`src/rtl/fetch_sequencer.sv`:
```
// Instruction-fetch controller: owns the PC, waits MEM_LATENCY cycles for the
// instruction memory, and presents each instruction to decode over valid/ready.
module fetch_sequencer #(
    parameter int ADDR_WIDTH  = 16,
    parameter int DATA_WIDTH  = 32,
    parameter int MEM_LATENCY = 0,
    parameter logic [ADDR_WIDTH-1:0] RESET_PC = '0
) (
    input  logic                  clk,
    input  logic                  reset,
    input  logic                  start,
    output logic [ADDR_WIDTH-1:0] inst_address,
    input  logic [DATA_WIDTH-1:0] mem_read_data,
    output logic [DATA_WIDTH-1:0] instr,
    output logic [ADDR_WIDTH-1:0] instr_pc,
    output logic                  instr_valid,
    input  logic                  instr_ready,
    input  logic                  redirect,
    input  logic [ADDR_WIDTH-1:0] redirect_pc,
    input  logic                  halt,
    output logic                  busy,
    output logic [31:0]           fetch_count
);

    // state | meaning
    // IDLE  | not fetching; waits for start
    // ISSUE | PC driven to memory; latency 0 captures here
    // WAIT  | counting down remaining memory latency
    // HOLD  | instruction valid, waiting for decode handshake
    typedef enum logic [1:0] {IDLE, ISSUE, WAIT, HOLD} state_t;

    localparam logic [1:0] LAT_LOAD = 2'((MEM_LATENCY > 0) ? MEM_LATENCY - 1 : 0);

    state_t                  state_q;
    logic [ADDR_WIDTH-1:0]   pc_q;
    logic [1:0]              cnt_q;
    logic [DATA_WIDTH-1:0]   instr_q;
    logic [ADDR_WIDTH-1:0]   instr_pc_q;
    logic                    valid_q;
    logic                    busy_q;
    logic [31:0]             fetch_count_q;
    logic [ADDR_WIDTH-1:0]   pc_plus1_d;
    logic                    accept_d;

    assign pc_plus1_d = pc_q + 1'b1;
    assign accept_d   = (state_q == HOLD) && valid_q && instr_ready;

    always_ff @(posedge clk) begin
        if (reset) begin
            state_q       <= IDLE;
            pc_q          <= RESET_PC;
            cnt_q         <= '0;
            instr_q       <= '0;
            instr_pc_q    <= '0;
            valid_q       <= 1'b0;
            busy_q        <= 1'b0;
            fetch_count_q <= '0;
        end else if (redirect) begin
            // An instruction accepted in the same cycle still counts before it is dropped.
            pc_q    <= redirect_pc;
            cnt_q   <= '0;
            valid_q <= 1'b0;
            if (accept_d)
                fetch_count_q <= fetch_count_q + 32'd1;
            if (state_q == IDLE && !(start && !halt)) begin
                state_q <= IDLE;
                busy_q  <= 1'b0;
            end else begin
                state_q <= ISSUE;
                busy_q  <= 1'b1;
            end
        end else begin
            case (state_q)
                IDLE: begin
                    if (start && !halt) begin
                        state_q <= ISSUE;
                        busy_q  <= 1'b1;
                    end
                end
                ISSUE: begin
                    if (MEM_LATENCY == 0) begin
                        instr_q    <= mem_read_data;
                        instr_pc_q <= pc_q;
                        valid_q    <= 1'b1;
                        pc_q       <= pc_plus1_d;
                        state_q    <= HOLD;
                    end else begin
                        cnt_q   <= LAT_LOAD;
                        state_q <= WAIT;
                    end
                end
                WAIT: begin
                    if (cnt_q != 2'd0) begin
                        cnt_q <= cnt_q - 2'd1;
                    end else begin
                        instr_q    <= mem_read_data;
                        instr_pc_q <= pc_q;
                        valid_q    <= 1'b1;
                        pc_q       <= pc_plus1_d;
                        state_q    <= HOLD;
                    end
                end
                HOLD: begin
                    if (accept_d) begin
                        fetch_count_q <= fetch_count_q + 32'd1;
                        valid_q       <= 1'b0;
                        if (halt) begin
                            state_q <= IDLE;
                            busy_q  <= 1'b0;
                        end else begin
                            state_q <= ISSUE;
                        end
                    end
                end
                default: begin
                    state_q <= IDLE;
                    busy_q  <= 1'b0;
                end
            endcase
        end
    end

    assign inst_address = pc_q;
    assign instr        = instr_q;
    assign instr_pc     = instr_pc_q;
    assign instr_valid  = valid_q;
    assign busy         = busy_q;
    assign fetch_count  = fetch_count_q;

endmodule

```
`config.mk`:
```
export PLATFORM = asap7
export DESIGN_NAME = fetch_sequencer
export DESIGN_NICKNAME = d
export VERILOG_FILES = /design/src/rtl/fetch_sequencer.sv
export SDC_FILE = /design/constraint.sdc
export NUM_CORES = 1
export LEC_CHECK = 0
export ABC_CLOCK_PERIOD_IN_PS = 282
export BUFFER_PORTS_ARGS = -buffer_cell BUFx2_ASAP7_75t_R
export CORE_MARGIN = 1.5
export CORE_UTILIZATION = 54
export CORNER = BC
export DETAILED_ROUTE_END_ITERATION = 7
export GPL_TIMING_DRIVEN = 0
export PLACE_DENSITY = 0.79
export SETUP_SLACK_MARGIN = 10.0
export SLEW_MARGIN = 20
export SYNTH_ARGS = -nofsm -noshare
export SYNTH_HDL_FRONTEND = slang
export SYNTH_SLANG_ARGS = --single-unit
export TNS_END_PERCENT = 30
```
`constraint.sdc`:
```
# times in ps, capacitances in fF
create_clock -name clk -period 282 [get_ports clk]
set_input_delay 14.1 -clock clk [delete_from_list [all_inputs] [get_ports clk]]
set_output_delay 14.1 -clock clk [all_outputs]
set_load 1 [all_outputs]
```
* Word level (Yosys, flattened, before mapping) *
Cells that the tools add are included.

word-level totals
  register bits after elaboration = 102
  bits of input ports = 54
  word-level logic and storage cells = 67

operators by class
  add/subtract/negate cells = 3
  eq/ne operators = 9
  muxes and demuxes = 26
  bitwise gates (word level) = 1
  reductions and logical operators = 20

operators with widths
  cell                   count
  $mux 32                4
  $pmux 16 s2            2
  $pmux 32 s2            1
  $mux 16                3
  $add 32x1->32 const B  1
  $add 16x1->16 const B  1
  $mux 1                 9
  $ne 3x3->1 const B     3
  $reduce_and 3->1       3
  $reduce_bool 3->1      3
  $mux 2                 4
  $pmux 2 s4             1
  $reduce_bool 2->1      3
  $eq 2x2->1 const B     2
  $logic_and 1x1->1      4
  $ne 2x2->1 const B     2
  $reduce_and 2->1       2
  $reduce_and 4->1       1
  $ne 3x2->1 const B     1
  $pmux 1 s3             1
  $eq 2x1->1 const B     1
  $logic_not 1->1        2
  $logic_not 2->1        1
  $pmux 1 s2             1
  other kinds (3)        3

* Depth between registers and ports, before layout *
Gate-level depths: netlist of run 1.

  depth after elaboration = 6
  gate-level depth with buffers = 8
  gate-level depth less buffers = 5

* Least setup slack after synthesis of run 1 *
Ideal clock, no wire load.

  path type = register to register
  start point = reg fetch_count_q[1], in the netlist fetch_count[1]
  end point = reg fetch_count_q[26], in the netlist fetch_count[26]
  arrival = 196.9 ps
  data required time = 267.0 ps
  slack = 70.1 ps
  cell stages (with the launch flop) = 8
  buffers on the path = 2
  path through = DFFHQNx1 OR3x1 OR5x1 BUFx3 BUFx4f OR5x1 XNOR2x2 AND2x2

between the ends
  word-level cells in the longest chain between the ends = 4

RTL lines
  item                      RTL line  RTL
  start: declaration        41        logic [31:0] fetch_count_q;
  start signal: assignment  64        fetch_count_q <= fetch_count_q + 32'd1;
  start signal: assignment  105       fetch_count_q <= fetch_count_q + 32'd1;
  $add 32x1->32 (*)         64, 105
  $mux 32 (*)               63, 104
  $mux 32                   73        case (state_q)
  $mux 32 (*)               58        end else if (redirect) begin

Mark *: on every way between the ends. The rest lies on a longest branch, timed or not. The select of a mux whose other input is x is not followed.
A chain may end at the register's enable or synchronous reset.

* Worst setup path in the final report of run 1 *
  start point = reg pc_q[0], in the netlist inst_address[0]
  end point = reg pc_q[13], in the netlist inst_address[13]

between the ends
  word-level cells in the longest chain between the ends = 4

RTL lines
  item                      RTL line  RTL
  start: declaration        35        logic [ADDR_WIDTH-1:0] pc_q;
  start signal: assignment  60        pc_q <= redirect_pc;
  start signal: assignment  85        pc_q <= pc_plus1_d;
  start signal: assignment  99        pc_q <= pc_plus1_d;
  $add 16x1->16 (*)         45        assign pc_plus1_d = pc_q + 1'b1;
  $mux 16                   93        if (cnt_q != 2'd0) begin
  $pmux 16 s2 (*)           73
  $mux 16 (*)               58

Marked as above.

==> out/qor.txt, run 1 <==
Worst-path cell chain: OR5x1 -> OR4x1 -> BUFx2 -> OA21x2 -> OR3x1 -> AOI21x1 -> BUFx2
Synth Flop Type: DFFHQNx1
Post-synthesis average cell area: 0.124 um^2
Post-synthesis simple-gate area fraction: 19.6%
Largest area contributor in the netlist: DFFHQNx1
Worst Hold Class: input pin to flop
RSZ-0062 raised after global routing: false
Async SR Flop Fraction: 0%
Sequential area share after synthesis: 40.8%
Post-Syn Nets: 641
Routed wire length: 1910 um
Top cells by area, synth: DFFHQNx1 (41%), OA211x2 (8.6%), INVx1 (6.6%)
Die ar.: 214 um^2
Antenna Nets Post-Route: 0
Leakage dissipation: 60.9 nW
CTS root buffer: BUFx4
Cells after Synth: 587
CP max FO: 8
Total track usage: 10.6%
Total gr overflow: 0
Post-synthesis register bit count: 102
Vias in the first global route: 5922
Clock Latency Late Sink: 52 ps
Final setup viols: 0
CP top delay family: simple AND/OR/NAND/NOR gates
Starting DRT DRC Count: 153
Most common cell after layout, fill and taps aside: BUFx2
Die width: 14.6 um
Worst-path clk slew: 25 ps
Setup Skew: 4.60 ps
Fin nets: 904
Worst path slowest cell: DFFHQNx1
Post-synthesis xor/xnor area fraction: 5.52%
Combinational family with the most area after synthesis: compound AO/OA/AOI/OAI gates
Wire length per cell: 2.03 um
Worst EP required: 329 ps
Worst vdd ir: 5.73 mV
Core ar.: 131 um^2
Status: finished, final reports clean
Setup crit start kind: flop
Post-cts resize count: 0
CTS buffer count: 9
CP Capture Type: flop
DR vias/cell: 6.91
Slew @ Worst Pin: 45.3 ps
Filler cells: 685
# diodes: 0
Vias: 6488
Fmax: 4370 MHz
Largest net degree at the start of global routing: 19
Biggest cell delay along the critical path: 55 ps
Share of layout cells above drive strength 1: 52.6%
PortBufs: 151
Synth top area share: 40.8%
Cell Area, Synth: 72.9 um^2
Critical path class: flop to flop
Maxcap violations: 0
Compound-Gate Fraction of Synth Area: 23.2%
GP Congestion: 0.580
Slew HR: 85.8%
Remaining routing DRC violations: 0
Clk sinks: 102
CTS tree: built
WP data arrival: 276 ps
Clk buf depth: 2
H-tree depth: 3
Leading cell types in the layout, fill and taps excluded: BUFx2 (287), INVx1 (110), DFFHQNx1 (102)
DPL Wire Length: 1370 um
Fin util: 73.3%
Worst path buffer plus inverter count: 2
Die Span Y: 14.6 um
Rows: 42
Starting Density: 55.7%
Period utilization: 81.2%
Unique masters post-synth: 34
IO Count: 152
Number of max-slew violations in the final report: 0
Tmin final: 229 ps
Adder-cell share of the synthesized area: 0%
Drt first pass iters: 4
Area delta synth->final: 31.8%
Cell area power density: 13500 nW/um^2
Sum Neg Setup Slack: 0 ps
YS warnings: 1
Final Hold Viols: 0
Most frequent CP cell: BUFx2
First-pass GRT wire length: 2900 um
-- repair_timing --
item                                    4_1_cts  5_1_grt
endpoints found under the setup margin        0        0
hold buffers                                 98        3
setup buffers                                 0        0
hold endpoints to repair                     49        3
-- worst paths after layout --
check,cells past startpoint,startpoint,endpoint,slack (ps)
setup / recovery,7,inst_address[0]$_SDFFE_PP0P_,inst_address[13]$_SDFFE_PP0P_,53
hold / removal,4,redirect_pc[7],inst_address[7]$_SDFFE_PP0P_,2
setup reg to reg,7,inst_address[0]$_SDFFE_PP0P_,inst_address[13]$_SDFFE_PP0P_,53
hold reg to reg,2,cnt_q[1]$_SDFFE_PP0P_,cnt_q[1]$_SDFFE_PP0P_,46
-- state kept, by name, indices dropped and copies added, names as in the netlist --
name,flops
busy,1
cnt_q,2
fetch_count,32
inst_address,16
instr,32
instr_pc,16
instr_valid,1
state_q,2
-- power by group --
group | switching [mW] | internal [mW] | total, mW | leakage (nW)
Clock | 0.212 | 0.165 | 0.377 | 1.83
Combinational | 0.135 | 0.167 | 0.302 | 42.4
Sequential | 0.0184 | 0.599 | 0.618 | 16.7
-- per-layer routing --
metal | track usage (%) | wire (um)
M7 | 0 | 0
M5 | 2.83 | 68
M3 | 20.7 | 874
M2 | 24.4 | 714
M6 | 0 | 0
M4 | 3.41 | 249
-- worst min-delay path, cell delays in order --
cell and delay (ps):
BUFx2 10, BUFx2 12, AO22x1 14, OA21x2 16
-- synthesized netlist by cell type, types with 5 or more instances --
master,number
DFFHQNx1,102
OA211x2,54
AO32x1,5
NAND2x1,15
OAI21x1,13
NOR2x1,12
XNOR2x2,23
OR3x1,27
AO21x1,50
OR2x2,10
INVx1,110
AND2x2,27
AND3x1,13
OA21x2,22
OR5x1,13
BUFx2,35
OR4x1,29
-- per-stage QoR --
step | area [um^2] | hold slack, ps | power, mW | cells | setup slack, ps
after floorplan | 72.9 | 15.1 | 0.825 | 587 | 70.1
after global placement | 86.4 | 29.1 | 0.903 | 822 | 60.2
after detailed placement | 86.4 | 29.6 | 0.906 | 822 | 60.4
after global routing | 96.1 | -0.0325 | 1.33 | 939 | 46.3
final | 96.1 | 2.15 | 1.30 | 939 | 53.0
after CTS | 95.9 | 0.262 | 1.29 | 936 | 57.6
-- kinds of logic (layout without fill, tap and decap cells) --
group           Yosys count  in the layout
compound gates          157            157
xor+xnor                 25             25
buf+inv                 151            419
flops                   102            102
simple gates            152            152
-- area by class of cell --
type,count,area (um^2),area share [%]
buffer,41,3.16,3.29
clock buffer,11,1.59,1.65
clock inverter,5,0.773,0.804
inverter,110,4.81,5.01
multi-input combinational,334,35.2,36.6
sequential,102,29.7,30.9
tap,84,2.45,2.55
timing repair buffer,252,18.4,19.1
Note: power is estimated with default switching activity, not from simulation.
==> run 2, diff against run 1 <==
--- a/config.mk
+++ b/config.mk
@@ -5,14 +5,14 @@
 export SDC_FILE = /design/constraint.sdc
 export NUM_CORES = 1
 export LEC_CHECK = 0
-export ABC_CLOCK_PERIOD_IN_PS = 282
+export ABC_CLOCK_PERIOD_IN_PS = 190
 export BUFFER_PORTS_ARGS = -buffer_cell BUFx2_ASAP7_75t_R
 export CORE_MARGIN = 1.5
-export CORE_UTILIZATION = 54
+export CORE_UTILIZATION = 49
 export CORNER = BC
 export DETAILED_ROUTE_END_ITERATION = 7
 export GPL_TIMING_DRIVEN = 0
-export PLACE_DENSITY = 0.79
+export PLACE_DENSITY = 0.76
 export SETUP_SLACK_MARGIN = 10.0
 export SLEW_MARGIN = 20
 export SYNTH_ARGS = -nofsm -noshare
==> constraint.sdc (replaced) <==
# times in ps, capacitances in fF
create_clock -name clk -period 190 [get_ports clk]
set_input_delay 9.5 -clock clk [delete_from_list [all_inputs] [get_ports clk]]
set_output_delay 9.5 -clock clk [all_outputs]
set_load 1 [all_outputs]
==> run 2 against run 1 <==
The flow now finishes with violations (setup timing). First-iteration DRC count rose by 33%. Hold slack improved by 0.17 ps. Global-route usage fell by 0.26 points. Setup slack got worse by 67 ps. Sequential power rose by 48%. Via count rose by 5.2%. Critical path type unchanged.
==> out/qor.txt, run 2 (synthesis gave the netlist of run 1 again) <==
Status: finished with violations
Violated checks: setup timing
Share of layout cells above drive strength 1: 56.5% (+3.9 points)
CP max FO: 10 (+2)
Worst-path cell chain: OR3x1 -> OR5x1 -> BUFx6f -> BUFx6f -> OR4x1 -> XNOR2x2 -> AND2x2
Clk sinks: 102 (unchanged)
Total track usage: 10.3% (-0.26 points)
GP Congestion: 0.586 (+1.1%)
WP data arrival: 246 ps (-31 ps)
Die ar.: 231 um^2 (+8.1%)
Vias in the first global route: 6353 (+7.3%)
Placed cell areas: 86.9 um^2 (+0.64%)
Cell area power density: 18600 nW/um^2 (+38%)
Placed cells: 826 (+0.49%)
Pre-CTS WS: -29.4 ps (-89.7 ps)
Area delta synth->final: 39.8%
Design Power: 1.90 mW (+46%)
FF-to-FF setup slack: -14 ps (-67 ps)
Rows: 44 (+4.8%)
Antenna Nets Post-Route: 0 (unchanged)
Worst EP required: 232 ps (-98 ps)
Starting DRT DRC Count: 203 (+33%)
Most frequent CP cell: BUFx6f
M2 WL: 722 um (+1.1%)
Die Span Y: 15.2 um (+4.0%)
Die width: 15.2 um (+4.0%)
Multi-input gate area: 35.6 um^2 (+1.1%)
First-pass GRT wire length: 3090 um (+6.3%)
Largest net degree at the start of global routing: 17 (-2)
Worst Slack Setup Final: -13.9 ps (-66.9 ps)
Reg2reg end: fetch_count[22]$_SDFFE_PP0P_
CP Capture Type: flop
Layout Cells excl Fill: 996 (+6.1%)
Filler cells: 723 (+5.5%)
PortBufs: 151 (unchanged)
Routed wire length: 2020 um (+6.1%)
Worst path slowest cell: DFFHQNx1
Setup Skew: 3.16 ps (-1.44 ps)
Wire length per cell: 2.03 um (about the same)
Slew @ Worst Pin: 42.9 ps (-2.45 ps)
Leading cell types in the layout, fill and taps excluded: BUFx2 (290), INVx1 (109), DFFHQNx1 (99)
CTS tree: built
Worst vdd ir: 5.94 mV (+3.6%)
Slew HR: 86.6% (+0.77 points)
Worst-path clk slew: 23 ps (-3 ps)
Clock Latency Late Sink: 50 ps (-2 ps)
Leakage dissipation: 69.8 nW (+15%)
Number of max-slew violations in the final report: 0 (unchanged)
CTS root buffer: BUFx4
Worst Hold Class: input pin to flop
Clk buf depth: 2 (unchanged)
Biggest cell delay along the critical path: 41 ps (-15 ps)
Final instance area: 102 um^2 (+6.1%)
Worst Hold Launch: mem_read_data[3]
RSZ-0062 raised after global routing: true
Final setup viols: 38 (+38)
WL M3: 953 um (+9.0%)
DPL Wire Length: 1390 um (+2.2%)
IO Count: 152 (unchanged)
Hold depth: 4 (unchanged)
H-tree depth: 3 (unchanged)
Tmin final: 204 ps (-25.1 ps)
Fmax: 4910 MHz (+12%)
Drt first pass iters: 4 (unchanged)
Setup crit start kind: flop
Core ar.: 144 um^2 (+10%)
Vias: 6826 (+5.2%)
Critical path class: flop to flop
DR top layer: M5
CTS buffer count: 9 (unchanged)
Crit path launch: fetch_count[2]$_SDFFE_PP0P_
Remaining routing DRC violations: 0 (unchanged)
DR vias/cell: 6.85 (-0.81%)
Period utilization: 107% (+26 points)
Worst hold slack: 2.32 ps (+0.166 ps)
M4 Routed Length: 263 um (+5.6%)
Hold Path Sink: instr[3]$_SDFFE_PP0P_
Register area: 29.8 um^2 (+0.15%)
Total gr overflow: 0 (unchanged)
Starting Density: 50.5% (-5.1 points)
Final Hold Viols: 0 (unchanged)
# diodes: 0 (unchanged)
Most common cell after layout, fill and taps aside: BUFx2
Maxcap violations: 0 (unchanged)
R2r worst-path depth: 7 (unchanged)
Reg2reg start: fetch_count[2]$_SDFFE_PP0P_
Fin nets: 958 (+6.0%)
run 2: cell types whose count changed in the layout (fill, tap and decap cells not counted), moves of 3 or more:
| cell | delta |
|---|---|
| BUFx3 | +35 |
| BUFx6f | +15 |
| BUFx2 | +3 |
| DFFHQNx1 | -3 |
| DFFHQNx2 | +3 |
run 2: final cells by class:
type | instances | share of cell area (%)
plain buffers | 41 | 4.42
multi-input cells | 334 | 34.9
flip-flops and latches | 102 | 29.2
inverters | 110 | 4.76
clock buffers | 11 | 1.36
repair buffers | 306 | 22.5
clock inverters | 4 | 0.343
well taps | 88 | 2.52
run 2: timing repair:
item | 4_1_cts | 5_1_grt
pin swaps | 13 | 10
hold endpoints to repair | 50 | 8
setup buffers | 31 | 6
resized for setup | 36 | 3
endpoints found under the setup margin | 93 | 90
hold buffers | 110 | 8
run 2: where the power goes:
group | total (mW) | switching (mW) | internal (mW)
sequential | 0.914 | 0.0240 | 0.890
clock | 0.481 | 0.282 | 0.199
combinational | 0.504 | 0.218 | 0.286
run 2: worst max path at each step:
stage                                   end  slack [ps]  depth (start not counted)
3_3_place_gp   fetch_count[13]$_SDFFE_PP0P_         -29                          7
3_5_place_dp   fetch_count[13]$_SDFFE_PP0P_         -29                          7
4_1_cts        fetch_count[13]$_SDFFE_PP0P_         -13                          7
2_1_floorplan  fetch_count[22]$_SDFFE_PP0P_         -18                          7
6_report       fetch_count[22]$_SDFFE_PP0P_         -14                          7
5_1_grt        fetch_count[13]$_SDFFE_PP0P_         -18                          7
run 2: metrics by stage:
stage / utilization (%) / TNS (ps)
3_5_place_dp: 60.2 / -813
2_1_floorplan: - / -326
3_3_place_gp: 60.2 / -756
6_report: 70.6 / -229
5_1_grt: 70.6 / -461
4_1_cts: 69.7 / -187
run 2: critical path, delay by kind of cell, from the launching register on:
kind	cells	cell delay [ps]
and+or+nand+nor	4	96
DFF	1	41
buffers and inverters	2	36
xor gates and xnor gates	1	21
run 2: per-layer routing:
layer	GRT usage, %	vias up
M7	0	-
M6	0	0
M5	3.37	0
M4	2.82	104
M3	20.8	571
M2	22.9	3528
M1	-	2623
==> run 3, diff against run 2 <==
--- a/config.mk
+++ b/config.mk
@@ -12,7 +12,7 @@
 export CORNER = BC
 export DETAILED_ROUTE_END_ITERATION = 7
 export GPL_TIMING_DRIVEN = 0
-export PLACE_DENSITY = 0.76
+export PLACE_DENSITY = 0.79
 export SETUP_SLACK_MARGIN = 10.0
 export SLEW_MARGIN = 20
 export SYNTH_ARGS = -nofsm -noshare
==> run 3 against run 2 <==
Critical path type unchanged. Via count down 0.50%. Flip-flop and latch count unchanged. First-iteration DRC count fell by 9.9%. Hold slack got worse by 0.097 ps. Combinational power is essentially flat. Non-clock buffer count down 9. Global-route usage is essentially flat. The run still ends with setup timing unresolved. Register-to-register slack lost 2 ps.
==> out/qor.txt, run 3 (synthesis gave the netlist of run 1 again) <==
Number of max-slew violations in the final report: 0 (unchanged)
Fmax: 4870 MHz (-0.81%)
Vias: 6792 (-0.50%)
Cell area power density: 18500 nW/um^2 (-0.79%)
DR vias/cell: 6.87 (+0.31%)
Die ar.: 231 um^2 (unchanged)
Tmin final: 206 ps (+1.67 ps)
Clock Latency Late Sink: 50 ps (about the same)
DPL Wire Length: 1400 um (+0.29%)
Worst-path cell chain: OR3x1 -> OR5x1 -> BUFx6f -> BUFx12f -> OR5x1 -> XNOR2x2 -> AND2x2
PortBufs: 151 (unchanged)
Clk buf depth: 2 (unchanged)
CP top delay family: simple AND/OR/NAND/NOR gates
Share of layout cells above drive strength 1: 56.3% (-0.16 points)
Most common cell after layout, fill and taps aside: BUFx2
Worst path buffer plus inverter count: 2 (unchanged)
First-pass GRT wire length: 3080 um (-0.32%)
H-tree depth: 3 (unchanged)
Starting DRT DRC Count: 183 (-9.9%)
Status: finished with violations
Worst Hold Class: input pin to flop
IO Count: 152 (unchanged)
Total gr overflow: 0 (unchanged)
CTS tree: built
WP data arrival: 248 ps (+2 ps)
Worst EP required: 232 ps (about the same)
Worst Slack Setup Final: -15.5 ps (-1.67 ps)
Vias in the first global route: 6326 (-0.42%)
Drt first pass iters: 4 (unchanged)
Slew HR: 85.7% (-0.88 points)
Core ar.: 144 um^2 (unchanged)
Largest net degree at the start of global routing: 17 (unchanged)
Final Hold Viols: 0 (unchanged)
Final setup viols: 30 (-21%)
Period utilization: 108% (+0.88 points)
Sum Neg Setup Slack: -271 ps (-41.6 ps)
FF-to-FF setup slack: -16 ps (-2 ps)
Die width: 15.2 um (unchanged)
Starting Density: 50.5% (unchanged)
M2 WL: 713 um (-1.2%)
Final instance area: 102 um^2 (-0.17%)
Biggest cell delay along the critical path: 41 ps (about the same)
Clk sinks: 102 (unchanged)
CP max FO: 10 (unchanged)
CTS buffer count: 9 (unchanged)
Setup Skew: 3.20 ps (+0.0454 ps)
Violated checks: setup timing
Wire length per cell: 2.04 um (+0.56%)
Leading cell types in the layout, fill and taps excluded: BUFx2 (274), INVx1 (109), DFFHQNx1 (99)
Leakage dissipation: 70.9 nW (+1.5%)
Worst vdd ir: 5.34 mV (-10%)
Placed cell areas: 86.9 um^2 (unchanged)
Worst-path clk slew: 22 ps (about the same)
CP Capture Type: flop
RSZ-0062 raised after global routing: true
Maxcap violations: 0 (unchanged)
Total track usage: 10.3% (-0.047 points)
Routed wire length: 2020 um (-0.25%)
Most frequent CP cell: OR5x1
# diodes: 0 (unchanged)
GP Congestion: 0.599 (+2.2%)
Area delta synth->final: 39.5%
Setup crit start kind: flop
Die Span Y: 15.2 um (unchanged)
Fin nets: 949 (-0.94%)
Remaining routing DRC violations: 0 (unchanged)
Antenna Nets Post-Route: 0 (unchanged)
Rows: 44 (unchanged)
Critical path class: flop to flop
WL M3: 961 um (+0.84%)
M4 Routed Length: 243 um (-7.6%)
Worst path slowest cell: DFFHQNx1
CTS root buffer: BUFx4
Slew @ Worst Pin: 45.7 ps (+2.81 ps)
==> run 3: metal layers <==
| metal | vias to the layer above | GRT usage [%] |
|---|---|---|
| M1 | 2607 | - |
| M2 | 3507 | 22.8 |
| M3 | 569 | 20.7 |
| M4 | 107 | 2.46 |
| M5 | 2 | 3.76 |
| M6 | 0 | 0 |
| M7 | - | 0 |
==> run 3: report_power, final <==
part	switching, mW	total [mW]	internal, mW
Combinational	0.217	0.505	0.288
Clock	0.284	0.462	0.178
Sequential	0.0244	0.914	0.890
Total	0.525	1.88	1.36
==> run 3: repair_timing <==
action,in CTS,in global routing
setup endpoints to repair,93,88
cloned,0,2
pin swaps,24,27
setup buffers,28,9
hold endpoints to repair,50,5
hold buffers,102,5
resized for setup,41,15
==> run 3: worst reg2reg max path, stage delays in order, from the launching register on <==
cell      delay, ps
DFFHQNx1         41
OR3x1            22
OR5x1            36
BUFx6f           18
BUFx12f          16
OR5x1            30
XNOR2x2          22
AND2x2           14
==> run 3: metrics by stage <==
step           hold slack, ps  util (%)  instances  total power [mW]  worst slack [ps]
2_1_floorplan            10.5         -        587              1.23             -18.1
5_1_grt                0.0967      70.5        988              1.93             -20.7
4_1_cts                0.0997      69.3        972              1.86             -14.0
6_report                 2.22      70.5        988              1.88             -15.5
3_5_place_dp             24.9      60.2        826              1.35             -29.6
3_3_place_gp             24.7      60.2        826              1.34             -28.6
==> run 3: area by class of cell <==
cell class	instances	area [um^2]
buffer	41	4.87
clock buffer	12	1.30
clock inverter	4	0.365
fill	672	42.6
inverter	110	4.86
multi-input combinational	334	35.6
sequential	102	29.8
tap	88	2.57
timing repair buffer	297	22.5
==> run 3: path summary, 6_finish.rpt <==
kind / startpoint / end / cells past startpoint
min reg2reg: cnt_q[1]$_SDFFE_PP0P_ / cnt_q[1]$_SDFFE_PP0P_ / 2
max: fetch_count[0]$_SDFFE_PP0P_ / fetch_count[30]$_SDFFE_PP0P_ / 7
min: mem_read_data[31] / instr[31]$_SDFFE_PP0P_ / 4
max reg2reg: fetch_count[0]$_SDFFE_PP0P_ / fetch_count[30]$_SDFFE_PP0P_ / 7
